--- src/rtl/max_pkg.sv ---
// Shared definitions for the streaming max finder: frame states and compare modes.
package max_pkg;

    typedef enum logic [1:0] {
        EMPTY = 2'd0,
        ACC   = 2'd1,
        HOLD  = 2'd2
    } state_t;

    localparam bit CMP_SIGNED   = 1'b1;
    localparam bit CMP_UNSIGNED = 1'b0;

endpackage

--- src/rtl/stream_max_finder_if.sv ---
// Sample-in / result-out valid-ready bundle for the streaming max finder.
interface stream_max_finder_if #(
    parameter int DATA_W = 9,
    parameter int DEPTH  = 4
);
    localparam int IDX_W = $clog2(DEPTH);
    localparam int CNT_W = $clog2(DEPTH + 1);

    logic              s_valid;
    logic              s_ready;
    logic [DATA_W-1:0] s_data;
    logic              s_last;
    logic              m_valid;
    logic              m_ready;
    logic [DATA_W-1:0] m_max;
    logic [IDX_W-1:0]  m_idx;
    logic [CNT_W-1:0]  m_count;
    logic              m_by_last;

    modport master (
        output s_valid, s_data, s_last, m_ready,
        input  s_ready, m_valid, m_max, m_idx, m_count, m_by_last
    );

    modport slave (
        input  s_valid, s_data, s_last, m_ready,
        output s_ready, m_valid, m_max, m_idx, m_count, m_by_last
    );
endinterface

--- src/rtl/max_cmp.sv ---
// Single full-width magnitude comparator: a_gt_b = (a > b) in the selected number format.
module max_cmp
    import max_pkg::*;
#(
    parameter int DATA_W = 9,
    parameter bit SIGNED = CMP_SIGNED
) (
    input  logic [DATA_W-1:0] a,
    input  logic [DATA_W-1:0] b,
    output logic              a_gt_b
);

    generate
        if (SIGNED == CMP_SIGNED) begin : g_signed
            assign a_gt_b = $signed(a) > $signed(b);
        end else begin : g_unsigned
            assign a_gt_b = a > b;
        end
    endgenerate

endmodule

--- src/rtl/stream_max_finder.sv ---
// Streaming max-of-N reduction: tracks running max/first index/count per frame and
// presents one result beat per frame on a valid/ready output.
module stream_max_finder
    import max_pkg::*;
#(
    parameter int DATA_W = 9,
    parameter int DEPTH  = 4,
    parameter bit SIGNED = CMP_SIGNED
) (
    input logic               clk,
    input logic               rst,
    stream_max_finder_if.slave bus
);

    localparam int IDX_W = $clog2(DEPTH);
    localparam int CNT_W = $clog2(DEPTH + 1);
    localparam logic [CNT_W-1:0] DEPTH_C = CNT_W'(DEPTH);
    localparam logic [CNT_W-1:0] ONE_C   = CNT_W'(1);

    state_t            state_reg, state_next;
    logic [DATA_W-1:0] max_reg,   max_next;
    logic [IDX_W-1:0]  idx_reg,   idx_next;
    logic [CNT_W-1:0]  cnt_reg,   cnt_next;

    // Result registers are separate from the running registers so a new frame can
    // start accumulating while the last result stays visible on the outputs.
    logic [DATA_W-1:0] res_max_reg,  res_max_next;
    logic [IDX_W-1:0]  res_idx_reg,  res_idx_next;
    logic [CNT_W-1:0]  res_cnt_reg,  res_cnt_next;
    logic              res_last_reg, res_last_next;

    logic accept;
    logic close;
    logic a_gt_b;

    max_cmp #(
        .DATA_W (DATA_W),
        .SIGNED (SIGNED)
    ) u_cmp (
        .a      (bus.s_data),
        .b      (max_reg),
        .a_gt_b (a_gt_b)
    );

    assign bus.s_ready   = (state_reg != HOLD) && !rst;
    assign bus.m_valid   = (state_reg == HOLD);
    assign bus.m_max     = res_max_reg;
    assign bus.m_idx     = res_idx_reg;
    assign bus.m_count   = res_cnt_reg;
    assign bus.m_by_last = res_last_reg;

    assign accept = bus.s_valid && bus.s_ready;

    always_comb begin
        state_next    = state_reg;
        max_next      = max_reg;
        idx_next      = idx_reg;
        cnt_next      = cnt_reg;
        res_max_next  = res_max_reg;
        res_idx_next  = res_idx_reg;
        res_cnt_next  = res_cnt_reg;
        res_last_next = res_last_reg;
        close         = 1'b0;

        case (state_reg)
            EMPTY: begin
                if (accept) begin
                    max_next   = bus.s_data;
                    idx_next   = '0;
                    cnt_next   = ONE_C;
                    close      = bus.s_last || (ONE_C == DEPTH_C);
                    state_next = close ? HOLD : ACC;
                end
            end
            ACC: begin
                if (accept) begin
                    cnt_next = cnt_reg + ONE_C;
                    // Strictly greater only, so ties keep the earliest index.
                    if (a_gt_b) begin
                        max_next = bus.s_data;
                        idx_next = IDX_W'(cnt_reg);
                    end
                    close      = bus.s_last || (cnt_next == DEPTH_C);
                    state_next = close ? HOLD : ACC;
                end
            end
            HOLD: begin
                if (bus.m_ready) begin
                    state_next = EMPTY;
                end
            end
            default: begin
                state_next = EMPTY;
            end
        endcase

        if (close) begin
            res_max_next  = max_next;
            res_idx_next  = idx_next;
            res_cnt_next  = cnt_next;
            res_last_next = bus.s_last;
        end
    end

    always_ff @(posedge clk) begin
        if (rst) begin
            state_reg    <= EMPTY;
            max_reg      <= '0;
            idx_reg      <= '0;
            cnt_reg      <= '0;
            res_max_reg  <= '0;
            res_idx_reg  <= '0;
            res_cnt_reg  <= '0;
            res_last_reg <= 1'b0;
        end else begin
            state_reg    <= state_next;
            max_reg      <= max_next;
            idx_reg      <= idx_next;
            cnt_reg      <= cnt_next;
            res_max_reg  <= res_max_next;
            res_idx_reg  <= res_idx_next;
            res_cnt_reg  <= res_cnt_next;
            res_last_reg <= res_last_next;
        end
    end

endmodule

--- src/flat_wrapper.sv ---
// flat-port wrapper written by rule: the top's interface ports become plain ports
module stream_max_finder_flat import max_pkg::*;
#(
    parameter int DATA_W = 9,
    parameter int DEPTH  = 4,
    parameter bit SIGNED = CMP_SIGNED
)
  (clk, rst, bus_s_valid, bus_s_data, bus_s_last, bus_m_ready, bus_s_ready, bus_m_valid, bus_m_max, bus_m_idx, bus_m_count, bus_m_by_last);
  stream_max_finder_if #(.DATA_W(DATA_W), .DEPTH(DEPTH)) bus_i ();
  input logic clk;
  input logic rst;
  input wire logic [$bits(bus_i.s_valid)-1:0] bus_s_valid;
  input wire logic [$bits(bus_i.s_data)-1:0] bus_s_data;
  input wire logic [$bits(bus_i.s_last)-1:0] bus_s_last;
  input wire logic [$bits(bus_i.m_ready)-1:0] bus_m_ready;
  output wire logic [$bits(bus_i.s_ready)-1:0] bus_s_ready;
  output wire logic [$bits(bus_i.m_valid)-1:0] bus_m_valid;
  output wire logic [$bits(bus_i.m_max)-1:0] bus_m_max;
  output wire logic [$bits(bus_i.m_idx)-1:0] bus_m_idx;
  output wire logic [$bits(bus_i.m_count)-1:0] bus_m_count;
  output wire logic [$bits(bus_i.m_by_last)-1:0] bus_m_by_last;
  assign bus_i.s_valid = bus_s_valid;
  assign bus_i.s_data = bus_s_data;
  assign bus_i.s_last = bus_s_last;
  assign bus_i.m_ready = bus_m_ready;
  assign bus_s_ready = bus_i.s_ready;
  assign bus_m_valid = bus_i.m_valid;
  assign bus_m_max = bus_i.m_max;
  assign bus_m_idx = bus_i.m_idx;
  assign bus_m_count = bus_i.m_count;
  assign bus_m_by_last = bus_i.m_by_last;
  stream_max_finder #(.DATA_W(DATA_W), .DEPTH(DEPTH), .SIGNED(SIGNED)) u_core (.clk(clk), .rst(rst), .bus(bus_i));
endmodule
--- config.mk ---
export PLATFORM = asap7
export DESIGN_NAME = stream_max_finder_flat
export DESIGN_NICKNAME = d
export VERILOG_FILES = /design/src/rtl/max_pkg.sv /design/src/rtl/stream_max_finder_if.sv /design/src/rtl/max_cmp.sv /design/src/rtl/stream_max_finder.sv /design/src/flat_wrapper.sv
export SDC_FILE = /design/constraint.sdc
export NUM_CORES = 1
export LEC_CHECK = 0
export CORE_MARGIN = 1.5
export CORE_UTILIZATION = 46
export CORNER = BC
export CTS_BUF_LIST = BUFx16f_ASAP7_75t_R
export DETAILED_ROUTE_END_ITERATION = 6
export DONT_BUFFER_PORTS = 1
export SETUP_SLACK_MARGIN = 10.0
export SLEW_MARGIN = 10
export SYNTH_ARGS = -nofsm -noshare
export SYNTH_HDL_FRONTEND = slang
export SYNTH_SLANG_ARGS = --single-unit
--- constraint.sdc ---
# times in ps, capacitances in fF
create_clock -name clk -period 328 [get_ports clk]
set_clock_uncertainty 20 [all_clocks]
set_input_delay 65.6 -clock clk [delete_from_list [all_inputs] [get_ports clk]]
set_output_delay 65.6 -clock clk [all_outputs]
set_load 1 [all_outputs]
# == Word level (Yosys, flattened, before mapping) ==
# Index checks and enable logic that the tools add are counted.
# op_classes
n_mux,20
n_addsub,1
magnitude_cmp,1
reduce_logical,6
eq_ne,7
# ops
cell,count
$mux 9,3
$pmux 9 s2,1
$mux 2,8
$gt 9x9->1,1
$mux 3,2
$pmux 2 s3,1
$pmux 3 s2,1
$ne 2x1->1 const B,2
$ne 2x2->1 const B,2
$pmux 2 s2,1
$add 3x1->3 const B,1
$eq 3x3->1 const B,1
$reduce_and 3->1,1
$eq 2x1->1 const B,1
$eq 2x2->1 const B,1
$logic_and 1x1->1,2
$logic_not 2->1,1
$mux 1,2
$pmux 1 s2,1
$logic_not 1->1,1
$logic_or 1x1->1,1
# word_totals
regBits,31
inputBits,14
word_cells,43

# == Longest topological paths before layout ==
# Gate-level depths: netlist of run 1.
# logic_depth
ltp_word,6
depth_mapped,8
mapped_depth_nobuf,6

# == Cells and area by module ==
# From an unflattened synthesis of run 1, not the netlist that was laid out.
# unflattened
hier_cells,204
area_unflattened_um2,27.133
# by_module_without_submodules
module,seq_area_each_um2,cells_each,n_inst,area_per_inst_um2
stream_max_finder,9.040,168,1,23.095
max_cmp,0.000,36,1,4.039

# == Worst setup path after synthesis of run 1 ==
# Ideal clock, no wire load.
# synth_path
kind,input to register
from,input bus_s_data[4]
to,register u_core.res_idx_reg[1] (netlist: u_core.bus.m_idx[1])
t_required_ps,292.9
path_stages,7
n_path_buf,1
arrival_ps,220.2
setup_time_ps,15.1
setup_slack_ps,72.7
path_cell_list,XOR2x2 AND5x2 AND3x1 AOI211x1 BUFx6f OA22x2 AOI21x1
# synth_via
elab_chain_len,4
# synth_rtl
item,line_no,source
start: declaration,flat_wrapper.sv:13,input wire logic [$bits(bus_i.s_data)-1:0] bus_s_data;
$gt 9x9->1,max_cmp.sv:15,assign a_gt_b = $signed(a) > $signed(b);
$mux 2,stream_max_finder.sv:79,if (a_gt_b) begin
$mux 2,stream_max_finder.sv:76,if (accept) begin
$pmux 2 s2,stream_max_finder.sv:65,case (state_reg)
end signal: assignment,stream_max_finder.sv:121,res_idx_reg <= res_idx_next;
end: declaration,stream_max_finder.sv:28,"logic [IDX_W-1:0] res_idx_reg, res_idx_next;"
# No other way between the ends.
# A chain may end at the register's enable or synchronous reset.

# == Final worst setup path of run 1 ==
# layout_path
from,register u_core.max_reg[7]
to,register u_core.res_max_reg[6] (netlist: u_core.bus.m_max[6])
# layout_via
elab_chain_len,4
# layout_rtl
item,line_no,source
start: declaration,stream_max_finder.sv:21,"logic [DATA_W-1:0] max_reg, max_next;"
start signal: assignment,stream_max_finder.sv:117,max_reg <= max_next;
$gt 9x9->1,max_cmp.sv:15,
$mux 9,stream_max_finder.sv:79,
$mux 9,stream_max_finder.sv:76,
$pmux 9 s2,stream_max_finder.sv:65,
end signal: assignment,stream_max_finder.sv:120,res_max_reg <= res_max_next;
end: declaration,stream_max_finder.sv:27,"logic [DATA_W-1:0] res_max_reg, res_max_next;"
# No other way between the ends.

==> out/metrics.yaml, run 1 <==
cts:
  cts_buffers: 5
  cts_buffer_depth: 2
  cts_sinks: 31
  cts_tree: "done"
  htree_levels: 2
  root_buffer: "BUFx16f"
  postCtsSetupRepairBufs: 0
  clock_latency_ps: 31
  hold_buffers: 0
  path_clk_slew_ps: 8
  cts_resized: 0
critical_path:
  cp_max_fo: 26
  cp_top_family: "simple AND/OR/NAND/NOR gates"
  crit_type: "reg2reg"
  worstSetupEndpointType: "flop"
  cp.depth: 7
  cp_cell_sequence: "XOR2x2, AND5x2, AND3x1, AOI211x1, BUFx3, OA21x2, AOI221x1"
  rr_worst_depth: 7
  slowest_stage: "DFFHQNx1"
  required_ps: 326
  path_buf_inv: 1
  crit_arrival_ps: 244
  start_kind: "flop"
  slowest_delay_ps: 47
route:
  drt-pass1-iter-count: 2
  finalWirelength_um: 429
  wl_m3_um: 190
  dr_wl_m4_um: 38
  ant_nets: 0
  num_vias: 1566
  drc: 0
  wl_m2_um: 180
  via_per_inst: 6.58
  wl_per_cell_um: 1.80
  drt_iter0_drc: 26
sta:
  slew_viol_final: 0
  tns_ps: 0
  fmax_ghz: 4.08
  finalSetupViolations: 0
  finalHoldViolCount: 0
  maxSlewHeadroom_pct: 68.6
  tightest_slew_ps: 100
  rsz0062_at_grt: "no"
  finalCriticalPeriod_ps: 245
  fin_crit_sh_pct: 74.7
  hold_ws_ps: 13.2
grt:
  grt_max_degree: 34
  track_usage_pct: 5.01
  grt_overflow: 0
  grt_pass1_wl_um: 710
  first_global_vias: 1475
floorplanning:
  pin_count: 31
  die_h_um: 10.4
  fp.dieW_um: 10.4
  core_area_um2: 51.6
  initial_utilization_pct: 48.8
  die_area_um2: 108
  num_rows: 26
finish:
  antenna_cells: 0
  fin_nets: 199
  final_layout_size_suffix_gt1_share_pct: 30.1
  area_delta_synth_final_pct: 10.1
  n_fill_cell: 263
synth:
  synthDistinctLibCells: 32
  postSynthCellCount: 186
  synth_adder_area_share_pct: 0.521
  syn-num-nets: 200
  synth-simple-area-share_pct: 23.6
  avgSynthCellArea_um2: 0.135
  ys_warn_count: 1
  synth-seq-cells: 31
  netlist_area_um2: 25.2
  ys_seq_area_share_pct: 35.9
  synth_compound_area_share_pct: 27.3
  synth_comb_area_leader: "compound AO/OA/AOI/OAI gates"
  synth_xor_area_share_pct: 5.85
placement:
  dp_hpwl_um: 311
  io_buffers: 0
  place_congestion: 0.518
run_status:
  status: "finished, final reports clean"
power_and_ir_drop:
  power.leakage_nw: 16.9
  power_density_mw_per_mm2: 14800
  irDropWorstVdd_mv: 4.13
min_path:
  hold_depth: 1
  hold_class: "in2reg"
run:
  maxCapViolCount: 0
==> cells by family after synthesis <==
kind of cell               after synthesis
xor gates and xnor gates                 9
adders and majority gates                1
AOI/OAI and AO/OA                       53
and+or+nand+nor                         62
buffers and inverters                   30
DFF                                     31
==> power breakdown <==
part | switching (mW) | leakage (nW) | internal, mW | total [mW]
clock network | 0.0633 | 1.70 | 0.141 | 0.204
registers | 0.00755 | 5.07 | 0.154 | 0.161
logic | 0.0229 | 10.1 | 0.0235 | 0.0465
==> per-stage QoR <==
step | util [%] | total power [mW] | cells | area [um^2] | setup WS (ps)
after detailed placement | 50.4 | 0.211 | 230 | 26.0 | 71.4
after CTS | 53.8 | 0.413 | 238 | 27.7 | 84.6
final | 53.8 | 0.412 | 238 | 27.7 | 82.9
after global placement | 50.4 | 0.210 | 230 | 26.0 | 74.0
after global routing | 53.8 | 0.420 | 238 | 27.7 | 77.2
after floorplan | - | 0.213 | 186 | 25.2 | 72.7
==> placed cells by master (no fill, tap or decap), types with 2 or more instances in the layout <==
master / n
AND2x2: 9
AND3x1: 6
AO21x1: 8
AOI211x1: 3
AOI21x1: 13
AOI221x1: 8
BUFx16f: 5
DFFHQNx1: 31
INVx1: 22
INVx2: 2
NAND2x1: 13
NAND2x2: 2
NOR2x1: 11
OA211x2: 3
OA21x2: 10
OA22x2: 4
OR2x2: 10
OR3x1: 3
OR4x1: 4
XOR2x2: 7
==> Yosys cell counts <==
cell / number / area share, %
DFFHQNx1: 31 / 36
AO22x1: 1 / 0.52
MAJx2: 1 / 0.52
NOR3x1: 1 / 0.64
NAND2x1: 13 / 4.5
NAND2x2: 2 / 1.2
XOR2x1: 1 / 0.69
AO21x1: 8 / 2.8
AND2x2: 9 / 3.1
OA22x2: 4 / 2.3
OAI21x1: 1 / 0.46
AND3x1: 6 / 2.1
AND5x1: 1 / 0.46
OA211x2: 3 / 1.4
OR4x1: 4 / 1.6
OR3x1: 3 / 1.0
BUFx2: 7 / 2.0
AND5x2: 1 / 1.2
AOI21x1: 13 / 6.0
BUFx6f: 2 / 1.2
AOI22x1: 1 / 0.58
AOI211x1: 3 / 2.1
INVx2: 1 / 0.23
AOI221x1: 8 / 6.5
INVx1: 20 / 3.5
AND4x2: 1 / 0.46
OR2x2: 10 / 3.5
OA21x2: 10 / 4.1
AO221x1: 1 / 0.58
NOR2x1: 11 / 3.8
XNOR2x1: 1 / 0.69
XOR2x2: 7 / 4.5
==> final timing paths <==
kind | start | to | slack, ps
setup / recovery | u_core.max_reg[7] | u_core.bus.m_max[6] | 83
hold / removal | rst | u_core.cnt_reg[1] | 13
setup reg to reg | u_core.max_reg[7] | u_core.bus.m_max[6] | 83
hold reg to reg | u_core.bus.m_max[8] | u_core.bus.m_max[8] | 21
==> metal layers <==
layer  vias up  part of all wire, %  GRT usage [%]
M7           -                    0              0
M6           0                    0              0
M5           0                  4.7           1.90
M4          19                  8.9           2.83
M3          63                   44           8.87
M2         852                   42           11.0
M1         632                    -              -
==> final cells by class <==
type / count / area, um^2 / area share, %
clock buffer: 5 / 1.60 / 5.78
timing repair buffer: 1 / 0.0875 / 0.315
multi-input combinational: 125 / 14.4 / 51.9
clock inverter: 3 / 0.146 / 0.526
sequential: 31 / 9.04 / 32.6
tap: 52 / 1.52 / 5.47
inverter: 21 / 0.933 / 3.36
(Power assumes the default switching activity.)
==> run 2, diff against run 1 <==
Clock period 328 ps to 260 ps, I/O delays scaled along.
==> run 2 against run 1 <==
Sequential power grew 25%. Total power up 28%. Die area unchanged. Global-route usage up 0.50 points. Cell area rose by 1.9%. Combinational power grew 43%. Fmax increased by 4.5%. Utilization rose by 1.0 points. Non-clock buffer count up 7. Worst hold slack worse by 12 ps. First-iteration DRC count grew 35%. Sequential cell count did not move. Critical endpoint is now u_core.bus.m_idx[1].
==> out/metrics.yaml, run 2 (same netlist as run 1, synthesis figures left out) <==
finish:
  stdcell_area_um2: 28.3  # +1.9%
  fin_nets: 206  # +3.5%
  area_delta_synth_final_pct: 12.2
  most-common-layout-cells: "DFFHQNx1, INVx1, NAND2x1, AOI21x1, NOR2x1"
  final_common_cell: "DFFHQNx1"
  n_fill_cell: 271  # +3.0%
  antenna_cells: 0  # unchanged
  final_layout_size_suffix_gt1_share_pct: 33.3  # +3.2 points
floorplanning:
  die_h_um: 10.4  # unchanged
  pin_count: 31  # unchanged
  core_area_um2: 51.6  # unchanged
  fp.dieW_um: 10.4  # unchanged
  die_area_um2: 108  # unchanged
  num_rows: 26  # unchanged
  initial_utilization_pct: 48.8  # unchanged
power_and_ir_drop:
  seqPwrFrac_pct: 38.5  # -0.7 points
  switching_share_pct: 23.3  # +0.52 points
  pwr-share-comb_pct: 12.7  # +1.4 points
  power_frac_clock_pct: 48.8  # -0.7 points
  internal-power_uw: 403  # +27%
  finalPower_uw: 526  # +28%
  irDropWorstVdd_mv: 5.14  # +24%
  power_density_mw_per_mm2: 18600  # +25%
  power.leakage_nw: 17.3  # +2.7%
  p_switching_uw: 122  # +31%
cts:
  cts_tree: "done"
  cts_buffers: 5  # unchanged
  htree_levels: 2  # unchanged
  path_clk_slew_ps: 7  # about the same
  clock_latency_ps: 31  # about the same
  root_buffer: "BUFx16f"
  postCtsSetupRepairBufs: 0  # unchanged
  cts_buffer_depth: 2  # unchanged
  cts_sinks: 31  # unchanged
sta:
  finalCriticalPeriod_ps: 234  # -10.6 ps
  tns_ps: 0  # unchanged
  maxSlewHeadroom_pct: 79.4  # +11 points
  slew_viol_final: 0  # unchanged
  fmax_ghz: 4.26  # +4.5%
  rsz0062_at_grt: "no"
  finalHoldViolCount: 0  # unchanged
  finalSetupViolations: 0  # unchanged
  tightest_slew_ps: 65.8  # -34.7 ps
  fin_crit_sh_pct: 90.2  # +15 points
placement:
  place_congestion: 0.535  # +3.3%
  dp_hpwl_um: 331  # +6.5%
  placed_cell_area_um2: 26.2  # +1.0%
  io_buffers: 0  # unchanged
critical_path:
  cp_cell_sequence: "XOR2x2, AND5x1, AND3x1, AOI211x1, BUFx3, OA22x2, AOI21x1"
  slowest_stage: "DFFHQNx1"
  required_ps: 259  # -68 ps
  cp_max_fo: 14  # -46%
  path_buf_inv: 1  # unchanged
  slowest_delay_ps: 46  # about the same
  worstSetupEndpointType: "flop"
  cp_top_family: "simple AND/OR/NAND/NOR gates"
  crit_type: "reg2reg"
  start_kind: "flop"
  crit_arrival_ps: 233  # -10 ps
  reg2reg_slack_ps: 26  # -57 ps
grt:
  first_global_vias: 1550  # +5.1%
  grt_pass1_wl_um: 771  # +8.6%
  track_usage_pct: 5.51  # +0.50 points
  grt_overflow: 0  # unchanged
  grt_max_degree: 17  # -50%
route:
  wl_per_cell_um: 1.95  # +8.5%
  finalWirelength_um: 477  # +11%
  drt_iter0_drc: 35  # +35%
  via_per_inst: 6.74  # +2.5%
  num_vias: 1645  # +5.0%
  ant_nets: 0  # unchanged
  drt-pass1-iter-count: 2  # unchanged
  drc: 0  # unchanged
run:
  maxCapViolCount: 0  # unchanged
min_path:
  hold_class: "in2reg"
run_status:
  status: "finished, final reports clean"
[run 2: changes by cell type in the layout (fill, tap and decap cells not counted)]
| cell | previous run | this run |
|---|---|---|
| BUFx3 | 1 | 4 |
| INVx1 | 22 | 20 |
| BUFx2 | 0 | 4 |
| INVx2 | 2 | 3 |
[run 2: timing repair]
action	4_1_cts	5_1_grt
hold endpoints to repair	13	1
resized for setup	0	0
hold buffers	3	1
setup endpoints to repair	0	0
[run 2: per-stage QoR]
stage               cells  setup slack [ps]  hold slack, ps  utilization [%]
floorplan             186              18.3            19.0                -
global placement      233              27.4            20.3             50.9
detailed placement    233              26.6            20.2             50.9
CTS                   243              27.1           0.164             54.7
global route          244              21.5            1.71             54.8
finish                244              25.5           0.949             54.8
[run 2: layer usage]
metal  vias up  global-route usage [%]  part of all wire [%]  wire (um)
M4          17                    2.65                   8.8         42
M2         904                    12.3                    42        198
M6           0                       0                     0          0
M3          79                    9.94                    45        215
M7           -                       0                     0          0
M5           0                    2.05                   4.2         20
M1         645                       -                     -          -
[run 2: final timing paths]
| kind | from | depth (start not counted) | to |
|---|---|---|---|
| max | u_core.max_reg[1] | 7 | u_core.bus.m_idx[1] |
| min | rst | 1 | u_core.bus.m_max[1] |
| max reg2reg | u_core.max_reg[1] | 7 | u_core.bus.m_idx[1] |
| min reg2reg | u_core.bus.m_max[8] | 1 | u_core.bus.m_max[8] |
[run 2: power groups by stage]
| stage | Sequential [mW] | Combinational (mW) | Clock [mW] |
|---|---|---|---|
| 2_1_floorplan | 0.204 | 0.0639 | 0 |
| 3_3_place_gp | 0.206 | 0.0613 | 0 |
| 3_5_place_dp | 0.206 | 0.0618 | 0 |
| 4_1_cts | 0.203 | 0.0665 | 0.258 |
| 5_1_grt | 0.203 | 0.0695 | 0.264 |
| 6_report | 0.202 | 0.0665 | 0.257 |
[run 2: cell type report]
class,count,area (um^2),area share (%)
timing repair buffer,8,0.642,2.27
multi-input combinational,125,14.4,51.0
clock inverter,2,0.117,0.413
sequential,31,9.04,32.0
clock buffer,5,1.60,5.68
inverter,21,0.933,3.30
tap,52,1.52,5.37
==> run 3, diff against run 2 <==
--- a/config.mk
+++ b/config.mk
@@ -13,2 +13,3 @@
 export DONT_BUFFER_PORTS = 1
+export PLACE_DENSITY = 0.63
 export SETUP_SLACK_MARGIN = 10.0
--- a/constraint.sdc
+++ b/constraint.sdc
@@ -5,2 +5,2 @@
 set_output_delay 52 -clock clk [all_outputs]
-set_load 1 [all_outputs]
+set_load 5 [all_outputs]
==> run 3 against run 2 <==
Via count is 0.91% lower. Count of clock-buffer cells in the layout stayed put. Utilization is 0.11 points lower. Fmax is 0.26% lower. Critical endpoint is now bus_s_ready. Largest cell class unchanged. Largest power group unchanged.
==> out/metrics.yaml, run 3 (same netlist as run 1, synthesis figures left out) <==
floorplanning:
  num_rows: 26  # unchanged
  die_h_um: 10.4  # unchanged
  pin_count: 31  # unchanged
  core_area_um2: 51.6  # unchanged
  initial_utilization_pct: 48.8  # unchanged
  fp.dieW_um: 10.4  # unchanged
  die_area_um2: 108  # unchanged
critical_path:
  required_ps: 188  # -71 ps
  cp_max_fo: 8  # -6
  crit_type: "reg2out"
  worstSetupEndpointType: "output pin"
  start_kind: "flop"
  slowest_stage: "DFFHQNx1"
  crit_arrival_ps: 163  # -70 ps
  cp_cell_sequence: "INVx2, NOR2x1, NOR2x1"
  slowest_delay_ps: 57  # +11 ps
  crit_top_cell: "NOR2x1"
  path_buf_inv: 1  # unchanged
  rr_worst_depth: 7  # unchanged
  cp.depth: 3  # -4
  cp_top_family: "flip-flops"
sta:
  finalCriticalPeriod_ps: 235  # +0.614 ps
  maxSlewHeadroom_pct: 76.6  # -2.8 points
  fmax_ghz: 4.25  # -0.26%
  finalHoldViolCount: 0  # unchanged
  slew_viol_final: 0  # unchanged
  rsz0062_at_grt: "no"
  tns_ps: 0  # unchanged
  tightest_slew_ps: 74.8  # +9.01 ps
  fin_crit_sh_pct: 90.4  # +0.24 points
  finalSetupViolations: 0  # unchanged
  worst_slack_ps: 24.9  # -0.614 ps
power_and_ir_drop:
  internal-power_uw: 404  # +0.15%
  pwr-share-comb_pct: 13.7  # +1.0 points
  irDropWorstVdd_mv: 4.55  # -11%
  power_frac_clock_pct: 48.7  # about the same
  seqPwrFrac_pct: 37.6  # -0.9 points
  power_density_mw_per_mm2: 19100  # +2.5%
  p_switching_uw: 134  # +9.5%
  switching_share_pct: 24.9  # +1.6 points
  power.leakage_nw: 17.3  # -0.16%
min_path:
  hold_depth: 2  # +1
  hold_class: "in2reg"
finish:
  final_layout_size_suffix_gt1_share_pct: 32.5  # -0.87 points
  area_delta_synth_final_pct: 12.0
  antenna_cells: 0  # unchanged
  fin_cells: 243  # -0.41%
  stdcell_area_um2: 28.2  # -0.21%
  final_common_cell: "DFFHQNx1"
  fin_nets: 204  # -0.97%
  most-common-layout-cells: "DFFHQNx1, INVx1, NAND2x1, AOI21x1, NOR2x1"
cts:
  cts_buffers: 5  # unchanged
  root_buffer: "BUFx16f"
  cts_tree: "done"
  path_clk_slew_ps: 8  # about the same
  cts_buffer_depth: 2  # unchanged
  htree_levels: 2  # unchanged
  postCtsSetupRepairBufs: 0  # unchanged
  cts_sinks: 31  # unchanged
  clock_latency_ps: 31  # about the same
grt:
  track_usage_pct: 5.34  # -0.17 points
  grt_pass1_wl_um: 751  # -2.6%
  grt_overflow: 0  # unchanged
  first_global_vias: 1520  # -1.9%
  grt_max_degree: 27  # +10
placement:
  io_buffers: 0  # unchanged
  place_congestion: 0.510  # -4.7%
  placed_cell_area_um2: 26.2  # -0.11%
  placed_cells: 232  # -0.43%
  dp_hpwl_um: 310  # -6.3%
  post-place-ws_ps: 28.8  # +2.23 ps
route:
  drt-pass1-iter-count: 2  # unchanged
  finalWirelength_um: 456  # -4.4%
  drt_iter0_drc: 35  # unchanged
  drc: 0  # unchanged
  via_per_inst: 6.71  # -0.50%
  ant_nets: 0  # unchanged
  wl_per_cell_um: 1.88  # -4.0%
  num_vias: 1630  # -0.91%
run_status:
  status: "finished, final reports clean"
run:
  maxCapViolCount: 0  # unchanged
## run 3: changes by cell type in the layout (fill, tap and decap cells not counted)
cell    before  now
INVx1       20   21
BUFx3        4    2
BUFx6f       0    1
BUFx2        4    3
## run 3: area by class of cell
cell class,count,area [um^2]
Clock inverter,3,0.160
Sequential cell,31,9.04
Timing Repair Buffer,6,0.539
Fill cell,271,23.4
Multi-Input combinational cell,125,14.4
Clock buffer,5,1.60
Tap cell,52,1.52
Inverter,21,0.933
## run 3: routing by layer
metal | wire length [um] | global-route usage (%) | up-vias
M1 | - | - | 642
M2 | 185 | 12.0 | 882
M3 | 197 | 9.23 | 83
M4 | 48 | 2.90 | 23
M5 | 24 | 2.16 | 0
M6 | 0 | 0 | 0
M7 | 0 | 0 | -
## run 3: final timing paths
check	start	endpoint	slack, ps
setup / recovery	u_core.state_reg[0]	bus_s_ready	25
setup reg to reg	u_core.max_reg[7]	u_core.bus.m_max[7]	26
hold reg to reg	u_core.bus.m_max[8]	u_core.bus.m_max[8]	21
hold / removal	bus_s_data[8]	u_core.max_reg[8]	3
## run 3: timing repair
action,in CTS,in global routing
hold buffers,3,0
gates resized for setup,0,0
hold endpoints to repair,13,0
## run 3: worst register-to-register path: cells and delay by family, from the launching register on
family,cells,stage delay [ps]
AND/OR/NAND/NOR,2,50
flip-flops,1,46
buffers and inverters,1,25
XOR/XNOR,1,30
AO/OA/AOI/OAI,3,49
## run 3: stage by stage
step / hold slack (ps) / power, mW / utilization, %
finish: 3.37 / 0.538 / 54.7
global route: 4.20 / 0.548 / 54.7
CTS: 3.76 / 0.540 / 54.7
detailed placement: 20.2 / 0.275 / 50.8
global placement: 20.2 / 0.275 / 50.8
floorplan: 19.0 / 0.276 / -
## run 3: power by group through the flow
stage	clock (mW)	sequential, mW	combinational, mW
after floorplan	0	0.204	0.0716
after global placement	0	0.206	0.0687
after detailed placement	0	0.206	0.0690
after CTS	0.263	0.203	0.0743
after global routing	0.268	0.203	0.0770
final	0.262	0.202	0.0737
